`config.mk`:
```
export PLATFORM = ihp-sg13g2
export DESIGN_NAME = nios_system_mutex_client
export DESIGN_NICKNAME = d
export VERILOG_FILES = /design/src/rtl/nios_system_mutex_client.sv
export SDC_FILE = /design/constraint.sdc
export NUM_CORES = 1
export LEC_CHECK = 0
export BUFFER_PORTS_ARGS = -buffer_cell sg13g2_buf_2
export CAP_MARGIN = 10
export CORE_MARGIN = 18
export CORE_UTILIZATION = 40
export CTS_BUF_LIST = sg13g2_buf_8
export CTS_CLUSTER_DIAMETER = 40
export DETAILED_ROUTE_END_ITERATION = 6
export GPL_TIMING_DRIVEN = 0
export PLACE_DENSITY = 0.8
export SLEW_MARGIN = 10
export SYNTH_ARGS = -nofsm -noshare
export SYNTH_HDL_FRONTEND = slang
export SYNTH_SLANG_ARGS = --single-unit
```
`constraint.sdc`:
```
create_clock -name clk -period 1.6 [get_ports clk]
set_input_delay 0.32 -clock clk [delete_from_list [all_inputs] [get_ports clk]]
set_output_delay 0.32 -clock clk [all_outputs]
set_load 0.01 [all_outputs]
```
`src/rtl/nios_system_mutex_client.sv`:
```
// Avalon-MM master that acquires/releases the hardware mutex for a local hardware block.
// Define MUTEX_CLIENT_INIT_CHECK_EN to read (and clear) the mutex reset flag after reset.
module nios_system_mutex_client #(
    parameter logic [15:0] OWNER_ID    = 16'h0001,
    parameter logic [15:0] LOCK_VALUE  = 16'h0001,
    parameter logic [7:0]  MAX_RETRIES = 8'd8,
    parameter logic [7:0]  BACKOFF     = 8'd16
) (
    input  logic        clk,
    input  logic        reset_n,
    input  logic        acquire_req,
    input  logic        release_req,
    output logic        locked,
    output logic        busy,
    output logic        acquire_fail,
    output logic        first_boot,
    output logic        avm_address,
    output logic        avm_chipselect,
    output logic        avm_read,
    output logic        avm_write,
    output logic [31:0] avm_writedata,
    input  logic [31:0] avm_readdata,
    input  logic        avm_waitrequest
);

    localparam logic [31:0] LOCK_WORD = {OWNER_ID, LOCK_VALUE};
    localparam logic [31:0] FREE_WORD = {OWNER_ID, 16'h0000};

    typedef enum logic [2:0] {
`ifdef MUTEX_CLIENT_INIT_CHECK_EN
        S_INIT_RD,
        S_INIT_WR,
`endif
        S_IDLE,
        S_ACQ_WR,
        S_ACQ_RD,
        S_BACKOFF,
        S_LOCKED,
        S_REL_WR
    } state_t;

`ifdef MUTEX_CLIENT_INIT_CHECK_EN
    localparam state_t RESET_STATE = S_INIT_RD;
    localparam logic   BUSY_RESET  = 1'b1;
`else
    localparam state_t RESET_STATE = S_IDLE;
    localparam logic   BUSY_RESET  = 1'b0;
`endif

    state_t      state, state_next;
    logic [7:0]  attempt_cnt, attempt_next, attempt_inc;
    logic [7:0]  backoff_cnt, backoff_next;
    logic        fail_next;
    logic        xfer_done;
    logic        rd_next, wr_next, addr_next;
    logic [31:0] wdata_next;

    assign avm_chipselect = avm_read | avm_write;
    assign xfer_done      = (avm_read | avm_write) & ~avm_waitrequest;
    assign attempt_inc    = (attempt_cnt == 8'hFF) ? attempt_cnt : attempt_cnt + 8'd1;

    // NOTE: every signal gets a default before the case so no path leaves it unassigned (no latch).
    always_comb begin
        state_next   = state;
        attempt_next = attempt_cnt;
        backoff_next = backoff_cnt;
        fail_next    = 1'b0;
        case (state)
`ifdef MUTEX_CLIENT_INIT_CHECK_EN
            S_INIT_RD: if (xfer_done) state_next = avm_readdata[0] ? S_INIT_WR : S_IDLE;
            S_INIT_WR: if (xfer_done) state_next = S_IDLE;
`endif
            S_IDLE: begin
                if (acquire_req) begin
                    attempt_next = 8'd0;
                    state_next   = S_ACQ_WR;
                end
            end
            S_ACQ_WR: if (xfer_done) state_next = S_ACQ_RD;
            S_ACQ_RD: begin
                if (xfer_done) begin
                    if (avm_readdata == LOCK_WORD) begin
                        state_next = S_LOCKED;
                    end else begin
                        attempt_next = attempt_inc;
                        if (MAX_RETRIES != 8'd0 && attempt_inc == MAX_RETRIES) begin
                            fail_next  = 1'b1;
                            state_next = S_IDLE;
                        end else if (BACKOFF == 8'd0) begin
                            state_next = S_ACQ_WR;
                        end else begin
                            backoff_next = BACKOFF;
                            state_next   = S_BACKOFF;
                        end
                    end
                end
            end
            S_BACKOFF: begin
                if (backoff_cnt <= 8'd1) state_next = S_ACQ_WR;
                else                     backoff_next = backoff_cnt - 8'd1;
            end
            S_LOCKED: if (release_req) state_next = S_REL_WR;
            S_REL_WR: if (xfer_done) state_next = S_IDLE;
            default:  state_next = RESET_STATE;
        endcase
    end

    // Bus outputs are registered from the next state so a reset clears them immediately.
    always_comb begin
        rd_next    = 1'b0;
        wr_next    = 1'b0;
        addr_next  = 1'b0;
        wdata_next = 32'h0;
        case (state_next)
`ifdef MUTEX_CLIENT_INIT_CHECK_EN
            S_INIT_RD: begin rd_next = 1'b1; addr_next = 1'b1; end
            S_INIT_WR: begin wr_next = 1'b1; addr_next = 1'b1; end
`endif
            S_ACQ_WR: begin wr_next = 1'b1; wdata_next = LOCK_WORD; end
            S_ACQ_RD: rd_next = 1'b1;
            S_REL_WR: begin wr_next = 1'b1; wdata_next = FREE_WORD; end
            default:  ;
        endcase
    end

    // NOTE: sequential state uses non-blocking assignments so all flops update together.
    always_ff @(posedge clk or negedge reset_n) begin
        if (!reset_n) begin
            state         <= RESET_STATE;
            attempt_cnt   <= 8'd0;
            backoff_cnt   <= 8'd0;
            locked        <= 1'b0;
            busy          <= BUSY_RESET;
            acquire_fail  <= 1'b0;
            avm_read      <= 1'b0;
            avm_write     <= 1'b0;
            avm_address   <= 1'b0;
            avm_writedata <= 32'h0;
        end else begin
            state         <= state_next;
            attempt_cnt   <= attempt_next;
            backoff_cnt   <= backoff_next;
            locked        <= (state_next == S_LOCKED) || (state_next == S_REL_WR);
            busy          <= (state_next != S_IDLE) && (state_next != S_LOCKED);
            acquire_fail  <= fail_next;
            avm_read      <= rd_next;
            avm_write     <= wr_next;
            avm_address   <= addr_next;
            avm_writedata <= wdata_next;
        end
    end

`ifdef MUTEX_CLIENT_INIT_CHECK_EN
    always_ff @(posedge clk or negedge reset_n) begin
        if (!reset_n)                            first_boot <= 1'b0;
        else if (state == S_INIT_RD && xfer_done) first_boot <= avm_readdata[0];
    end
`else
    assign first_boot = 1'b0;
`endif

endmodule

```
==> results of run 1 <==
-- sequential cells by signal, summed over array words and instances (netlist names) --
name / count
busy: 1
state: 2
acquire_fail: 1
locked: 1
avm_write: 1
attempt_cnt: 8
backoff_cnt: 8
avm_read: 1
avm_writedata: 1
-- how the worst min path moves through the flow --
stage,end,slack (ns),depth (start not counted)
3_5_place_dp,backoff_cnt[7],0.28,2
3_3_place_gp,backoff_cnt[7],0.27,2
4_1_cts,backoff_cnt[7],0.28,2
6_report,backoff_cnt[7],0.29,2
5_1_grt,backoff_cnt[7],0.31,2
2_1_floorplan,backoff_cnt[7],0.26,2
-- cell usage after synthesis, drive strengths merged --
cell type and n:
o21ai 15, and4 2, a221oi 6, nand2b 12, or2 2, dfrbpq 24, nand3b 2, nor2 21
nand4 3, nand2 14, buf 36, a21o 3, and2 2, tielo 1, nor2b 1, a21oi 5
or4 2, and3 2, nor3 7, nor4 13, nand3 6, a22oi 2, inv 11
-- area by class of cell --
class	count	area [sq um]	share of cell area
Timing Repair Buffer	51	450	0.128
Clock buffer	5	118	0.0336
Tie cell	32	232	0.0661
Buffer	36	270	0.0769
Multi-Input combinational cell	120	1210	0.344
Inverter	11	59.9	0.0170
Sequential cell	24	1180	0.335
-- cell families (layout without fill, tap and decap cells) --
group / after synthesis / after routing / synth area share
compound gates: 31 / 31 / 0.123
buf+inv: 47 / 103 / 0.121
flops: 24 / 24 / 0.432
other cells: 1 / 32 / 0.00267
simple gates: 89 / 89 / 0.321
-- routing by layer --
metal	vias up	global-route usage	share of wire
Metal5	-	0	0
Metal4	0	0	0.015
Metal2	613	0.137	0.47
Metal1	801	-	-
Metal3	21	0.101	0.51
-- power by group through the flow --
stage                     Combinational, mW  Clock, mW  Sequential [mW]
final                                 0.609      0.370             1.15
after global routing                  0.687      0.402             1.17
after CTS                             0.605      0.377             1.15
after detailed placement              0.600          0             1.15
after global placement                0.577          0             1.15
after floorplan                       0.417          0             1.14
-- layout by cell type (no fill, tap or decap), types with 3 or more instances in the layout --
cell,count
a21o_1,3
a21oi_1,4
a221oi_1,6
buf_1,41
buf_2,45
buf_8,5
dfrbpq_1,24
inv_1,11
nand2_1,13
nand2b_1,11
nand3_1,6
nand4_1,3
nor2_1,20
nor3_1,6
nor4_1,9
nor4_2,4
o21ai_1,15
tielo,32
-- critical path: cells and delay by family --
kind            cells  cell delay [ns]
compound gates      1             0.08
buf+inv             3             0.28
simple gates        4             0.73
==> impl_metrics.tcl, run 1 <==
set metrics [dict create \
    grt_max_degree 9 \
    whs_ns 0.285 \
    intPower_mw 1.55 \
    syn_avg_cell_area_sq_um 14.2 \
    grt_pass1_wl_um 9150 \
    synthesis.area_sq_um 2720 \
    maxCapViolCount 0 \
    min_from "backoff_cnt[7]" \
    syn-instance-count 192 \
    wl_um 5810 \
    synth_area_leader_cell "dfrbpq_1" \
    routedWlPerCell_um 20.8 \
    min_period_ns 1.41 \
    r2r_start "state[0]" \
    slew_headroom 0.805 \
    yosys-top-cells-area "dfrbpq_1, buf_1, nor2_1" \
    p_leak_nw 204 \
    vdd_drop_max_mv 3.83 \
    fp-row-count 21 \
    reg2regPathDepth 6 \
    die_w_um 118 \
    cts_tree "done" \
    start_kind "input pin" \
    yosys_warnings 1 \
    fin_nets 318 \
    critPathSlowestCell "or4_2" \
    place.gp.congestion 0.597 \
    switchingPower_mw 0.572 \
    dieArea_sq_um 14000 \
    cts_buffers 5 \
    worst_pin_slew_ns 0.489 \
    cp_data_required_time_ns 1.61 \
    critPathKind "in2reg" \
    worstHoldPathType "reg2reg" \
    path_clk_slew_ns 0.03 \
    synth.distinct_cells 32 \
    finalCritPeriodShare 0.880 \
    synth_top_area_frac 0.432 \
    drc_errors 0 \
    clock_latency_ns 0.14 \
    cts_setup_buffers 0 \
    p_comb_frac 0.287 \
    layout-drive-gt1-share 0.219 \
    clockRootBuffer "buf_8" \
    cts_sinks 24 \
    drv_fanout 0 \
    final_util 0.539 \
    fin_setup_tns_ns 0 \
    dpl_worst_slack_ns 0.0389 \
    fill_cells 374 \
    dp_hpwl_um 4850 \
    initial_core_util 0.418 \
    metal3_length_um 2980 \
    startpoint "avm_readdata[9]" \
    die_y_um 118 \
    pwr-share-seq 0.539 \
    stdcell_area_sq_um 3510 \
    antennaDiodeCount 0 \
    track_usage 0.0587 \
    area_growth_pct 29.1 \
    p_clk_frac 0.174 \
    dp_cells 274 \
    cp.arrival_ns 1.42 \
    max_stage_delay_ns 0.30 \
    p_sw_frac 0.269 \
    final_cells 279 \
    grt_overflow 0 \
    via_per_inst 5.14 \
    coreArea_sq_um 6520 \
    io_buffers 44 \
    final_max_slew_viol_count 0 \
    tap_cells 0 \
    ios 77 \
    dr.pass1.iters 4 \
    setup_viol 0 \
    placement.cell_area_sq_um 3400 \
    drt_iter0_markers 89 \
    path_cells "buf_2 -> nor4_2 -> nand4_1 -> or4_2 -> buf_2 -> buf_1 -> nand2b_1 -> a221oi_1" \
    htreeDepth 2 \
    reg2reg_setup_slack_ns 0.24 \
    power_mw 2.13 \
    rsz0062_at_grt "false" \
    cts_hold_repair.buffers 0 \
    detail-route-antenna-nets 0 \
    crit_path_end "backoff_cnt[4]" \
    grt_pass1_vias 1533 \
    crit_path_end_kind "flop" \
    fin_ws_ns 0.193 \
    ctsResizeCount 0 \
    wl_metal2_um 2750 \
    cts_buffer_depth 2 \
    critical_path.most_common_cell "buf_2" \
    outcome "finished, final reports clean" \
    powerDensity_nw_per_um2 605 \
    cp_max_fo 8 \
    yosysSeqAreaShare 0.432 \
    num_vias 1435 \
    wl_metal4_um 87 \
    r2r-end "attempt_cnt[2]" \
    antenna_found_initial 0 \
    hold_viol_final 0 \
    ys_seq_elements 24 \
    clock.fmax_ghz 0.711 \
    fin_skew_ns 0.00258 \
]
No activity file was read; power rests on OpenSTA's default activity.
==> run 2: changes to the inputs <==
--- a/config.mk
+++ b/config.mk
@@ -14,6 +14,7 @@
 export DETAILED_ROUTE_END_ITERATION = 6
 export GPL_TIMING_DRIVEN = 0
 export PLACE_DENSITY = 0.8
+export RECOVER_POWER = 25
 export SLEW_MARGIN = 10
 export SYNTH_ARGS = -nofsm -noshare
 export SYNTH_HDL_FRONTEND = slang
==> impl_metrics.tcl, run 2 (synthesized netlist as in run 1, its figures left out) <==
set metrics [dict create \
    track_usage 0.0587 \
    cts_sinks 24 \
    cts_setup_buffers 0 \
    antennaDiodeCount 0 \
    cts_tree "done" \
    wl_um 5810 \
    final_max_slew_viol_count 0 \
    detail-route-antenna-nets 0 \
    io_buffers 44 \
    clockRootBuffer "buf_8" \
    fin_nets 318 \
    ios 77 \
    die_y_um 118 \
    cp_data_required_time_ns 1.61 \
    cp_max_fo 8 \
    clock.fmax_ghz 0.711 \
    cp.arrival_ns 1.42 \
    slew_headroom 0.805 \
    via_per_inst 5.15 \
    p_leak_nw 204 \
    grt_max_degree 9 \
    hold_viol_final 0 \
    reg2reg_setup_slack_ns 0.25 \
    area_growth_pct 28.8 \
    finalCritPeriodShare 0.880 \
    outcome "finished, final reports clean" \
    maxCapViolCount 0 \
    multi_input_area_sq_um 1210 \
    dr.pass1.iters 4 \
    startpoint "avm_readdata[9]" \
    fp-row-count 21 \
    final-seq-area_sq_um 1180 \
    mostFrequentLayoutCells "buf_1, buf_2, tielo, dfrbpq_1, nor2_1" \
    worst_pin_slew_ns 0.489 \
    cts_hold_repair.buffers 0 \
    num_vias 1437 \
    drv_fanout 0 \
    min_period_ns 1.41 \
    coreArea_sq_um 6520 \
    drt_iter0_markers 89 \
    grt_pass1_vias 1533 \
    r2r-end "attempt_cnt[2]" \
    placement.cell_area_sq_um 3400 \
    start_kind "input pin" \
    grt_pass1_wl_um 9150 \
    grt_overflow 0 \
    vdd_drop_max_mv 3.82 \
    rsz0062_at_grt "false" \
    r2r_start "state[0]" \
    top_regs "attempt_cnt: 8 flops, backoff_cnt: 8 flops, state: 2 flops" \
    cts_buffers 5 \
    dp_hpwl_um 4850 \
    setup_viol 0 \
    final_common_cell "buf_1" \
    crit_path_end_kind "flop" \
    powerDensity_nw_per_um2 604 \
    cts_buffer_depth 2 \
    htreeDepth 2 \
    place.gp.congestion 0.597 \
    layout-drive-gt1-share 0.201 \
    routedWlPerCell_um 20.8 \
    critPathKind "in2reg" \
    power_mw 2.12 \
    fin_setup_tns_ns 0 \
    ctsResizeCount 0 \
    stdcell_area_sq_um 3510 \
    crit_path_end "backoff_cnt[4]" \
    worstHoldPathType "reg2reg" \
    clock_latency_ns 0.14 \
    fin_skew_ns 0.00244 \
    min_from "backoff_cnt[7]" \
    tap_cells 0 \
    drc_errors 0 \
    path_clk_slew_ns 0.03 \
    antenna_found_initial 0 \
    fill_cells 376 \
    die_w_um 118 \
    initial_core_util 0.418 \
    reg2regPathDepth 6 \
    dieArea_sq_um 14000 \
]
[run 2: how the worst min path moves through the flow]
stage | end | slack (ns) | cells past startpoint
3_5_place_dp | backoff_cnt[7] | 0.28 | 2
3_3_place_gp | backoff_cnt[7] | 0.27 | 2
2_1_floorplan | backoff_cnt[7] | 0.26 | 2
5_1_grt | backoff_cnt[7] | 0.31 | 2
4_1_cts | backoff_cnt[7] | 0.28 | 2
6_report | backoff_cnt[7] | 0.29 | 2
[run 2: through the flow]
| stage | utilization | hold WS (ns) | std cells | worst slack (ns) |
|---|---|---|---|---|
| after global placement | 0.514 | 0.272 | 267 | 0.0983 |
| final | 0.538 | 0.285 | 279 | 0.193 |
| after CTS | 0.539 | 0.284 | 279 | 0.195 |
| after global routing | 0.538 | 0.308 | 279 | 0.120 |
| after detailed placement | 0.521 | 0.276 | 274 | 0.0389 |
| after floorplan | - | 0.256 | 223 | 0.333 |
[run 2: worst max-delay path, cell delays in order]
cell and delay, ns:
buf_2 0.06, nor4_2 0.13, nand4_1 0.21, or4_2 0.30, buf_2 0.09, buf_1 0.13, nand2b_1 0.09, a221oi_1 0.08
[run 2: cell type report]
type / instances / share of cell area
buffer: 36 / 0.0771
clock buffer: 5 / 0.0336
inverter: 11 / 0.0171
multi-input combinational: 120 / 0.345
sequential: 24 / 0.335
tie: 32 / 0.0663
timing repair buffer: 51 / 0.126
[run 2: routing by layer]
metal,vias up,track usage,wire length (um)
Metal5,-,0,0
Metal4,0,0,81
Metal3,20,0.101,2980
Metal2,616,0.137,2750
Metal1,801,-,-
[run 2: report_power, final]
group / internal (mW) / switching, mW / total [mW]
registers: 1.05 / 0.0920 / 1.15
clock network: 0.230 / 0.139 / 0.370
logic: 0.262 / 0.339 / 0.601
==> run 3: changes to the inputs <==
--- a/config.mk
+++ b/config.mk
@@ -8,12 +8,12 @@
 export BUFFER_PORTS_ARGS = -buffer_cell sg13g2_buf_2
 export CAP_MARGIN = 10
 export CORE_MARGIN = 18
-export CORE_UTILIZATION = 40
+export CORE_UTILIZATION = 35
 export CTS_BUF_LIST = sg13g2_buf_8
 export CTS_CLUSTER_DIAMETER = 40
 export DETAILED_ROUTE_END_ITERATION = 6
 export GPL_TIMING_DRIVEN = 0
-export PLACE_DENSITY = 0.8
+export PLACE_DENSITY = 0.73
 export RECOVER_POWER = 25
 export SLEW_MARGIN = 10
 export SYNTH_ARGS = -nofsm -noshare
==> impl_metrics.tcl, run 3 (synthesized netlist as in run 1, its figures left out) <==
set metrics [dict create \
    outcome "finished, final reports clean" \
    clock_latency_ns 0.14 \
    cts_tree "done" \
    reg2regPathDepth 6 \
    initial_core_util 0.356 \
    dpl_worst_slack_ns 0.0552 \
    worstHoldPathType "reg2reg" \
    routedWlPerCell_um 21.1 \
    detail-route-antenna-nets 0 \
    cts_hold_repair.buffers 0 \
    clockRootBuffer "buf_8" \
    ctsResizeCount 0 \
    tap_cells 0 \
    start_kind "input pin" \
    worst_pin_slew_ns 0.469 \
    fp-row-count 23 \
    ios 77 \
    fin_ws_ns 0.188 \
    mostFrequentLayoutCells "buf_1, buf_2, tielo, dfrbpq_1, nor2_1" \
    top_regs "attempt_cnt: 8 flops, backoff_cnt: 8 flops, state: 2 flops" \
    die_w_um 124 \
    crit_path_end "attempt_cnt[4]" \
    maxCapViolCount 0 \
    place.gp.congestion 0.616 \
    fin_setup_tns_ns 0 \
    critPathKind "in2reg" \
    antenna_found_initial 0 \
    drv_fanout 0 \
    htreeDepth 2 \
    cp_data_required_time_ns 1.60 \
    reg2reg_setup_slack_ns 0.19 \
    drc_errors 0 \
    layout-drive-gt1-share 0.196 \
    cts_buffers 5 \
    drt_iter0_markers 84 \
    grt_pass1_wl_um 9240 \
    cts_sinks 24 \
    vdd_drop_max_mv 7.64 \
    cts_buffer_depth 2 \
    io_buffers 44 \
    powerDensity_nw_per_um2 603 \
    cp.arrival_ns 1.41 \
    dp_hpwl_um 4990 \
    grt_max_degree 9 \
    track_usage 0.0542 \
    slew_headroom 0.813 \
    rsz0062_at_grt "false" \
    path_clk_slew_ns 0.03 \
    setup_viol 0 \
    dieArea_sq_um 15400 \
    min_period_ns 1.41 \
    hold_viol_final 0 \
    r2r-end "attempt_cnt[2]" \
    coreArea_sq_um 7640 \
    fin_skew_ns 0.00251 \
    cts_setup_buffers 0 \
    dr.pass1.iters 4 \
    placement.cell_area_sq_um 3400 \
    via_per_inst 5.11 \
    final_common_cell "buf_1" \
    startpoint "avm_readdata[11]" \
    grt_overflow 0 \
    grt_pass1_vias 1529 \
    power_mw 2.12 \
    r2r_start "state[0]" \
    final_max_slew_viol_count 0 \
    fin_nets 319 \
    clock.fmax_ghz 0.708 \
    num_vias 1432 \
    cp_max_fo 8 \
    area_growth_pct 29.0 \
    p_leak_nw 270 \
    crit_path_end_kind "flop" \
    wl_um 5910 \
    antennaDiodeCount 0 \
    stdcell_area_sq_um 3510 \
    die_y_um 124 \
    finalCritPeriodShare 0.882 \
]
==> run 3: area by class of cell <==
type | instances | area, sq um
Clock buffer | 5 | 118
Buffer | 36 | 270
Inverter | 11 | 59.9
Multi-Input combinational cell | 120 | 1210
Sequential cell | 24 | 1180
Fill cell | 471 | 4130
Timing Repair Buffer | 52 | 446
Tie cell | 32 | 232
==> run 3: power breakdown <==
group	switching, mW	internal (mW)
combinational	0.343	0.263
sequential	0.0924	1.05
clock	0.134	0.230
==> run 3: worst max-delay path, cell delays in order <==
cell	delay, ns
buf_2	0.06
nor4_2	0.13
nand4_1	0.20
or4_2	0.28
buf_2	0.10
buf_1	0.15
a221oi_1	0.17
==> run 3: worst min-delay path by stage <==
stage / from / end / depth (start not counted) / slack, ns
6_report: backoff_cnt[7] / backoff_cnt[7] / 2 / 0.29
5_1_grt: backoff_cnt[7] / backoff_cnt[7] / 2 / 0.32
4_1_cts: backoff_cnt[7] / backoff_cnt[7] / 2 / 0.29
3_5_place_dp: backoff_cnt[7] / backoff_cnt[7] / 2 / 0.28
3_3_place_gp: backoff_cnt[7] / backoff_cnt[7] / 2 / 0.27
2_1_floorplan: backoff_cnt[7] / backoff_cnt[7] / 2 / 0.26
==> run 3: metal layers <==
metal	global-route usage	up-vias	routed length [um]
Metal5	0	-	0
Metal3	0.0995	19	3120
Metal4	0	0	106
Metal2	0.119	607	2680
Metal1	-	806	-
==> run 3: per-stage QoR <==
stage,std cells,hold slack (ns),util
finish,280,0.289,0.460
CTS,280,0.293,0.461
detailed placement,275,0.284,0.446
global placement,267,0.268,0.438
global route,280,0.322,0.460
floorplan,223,0.256,-
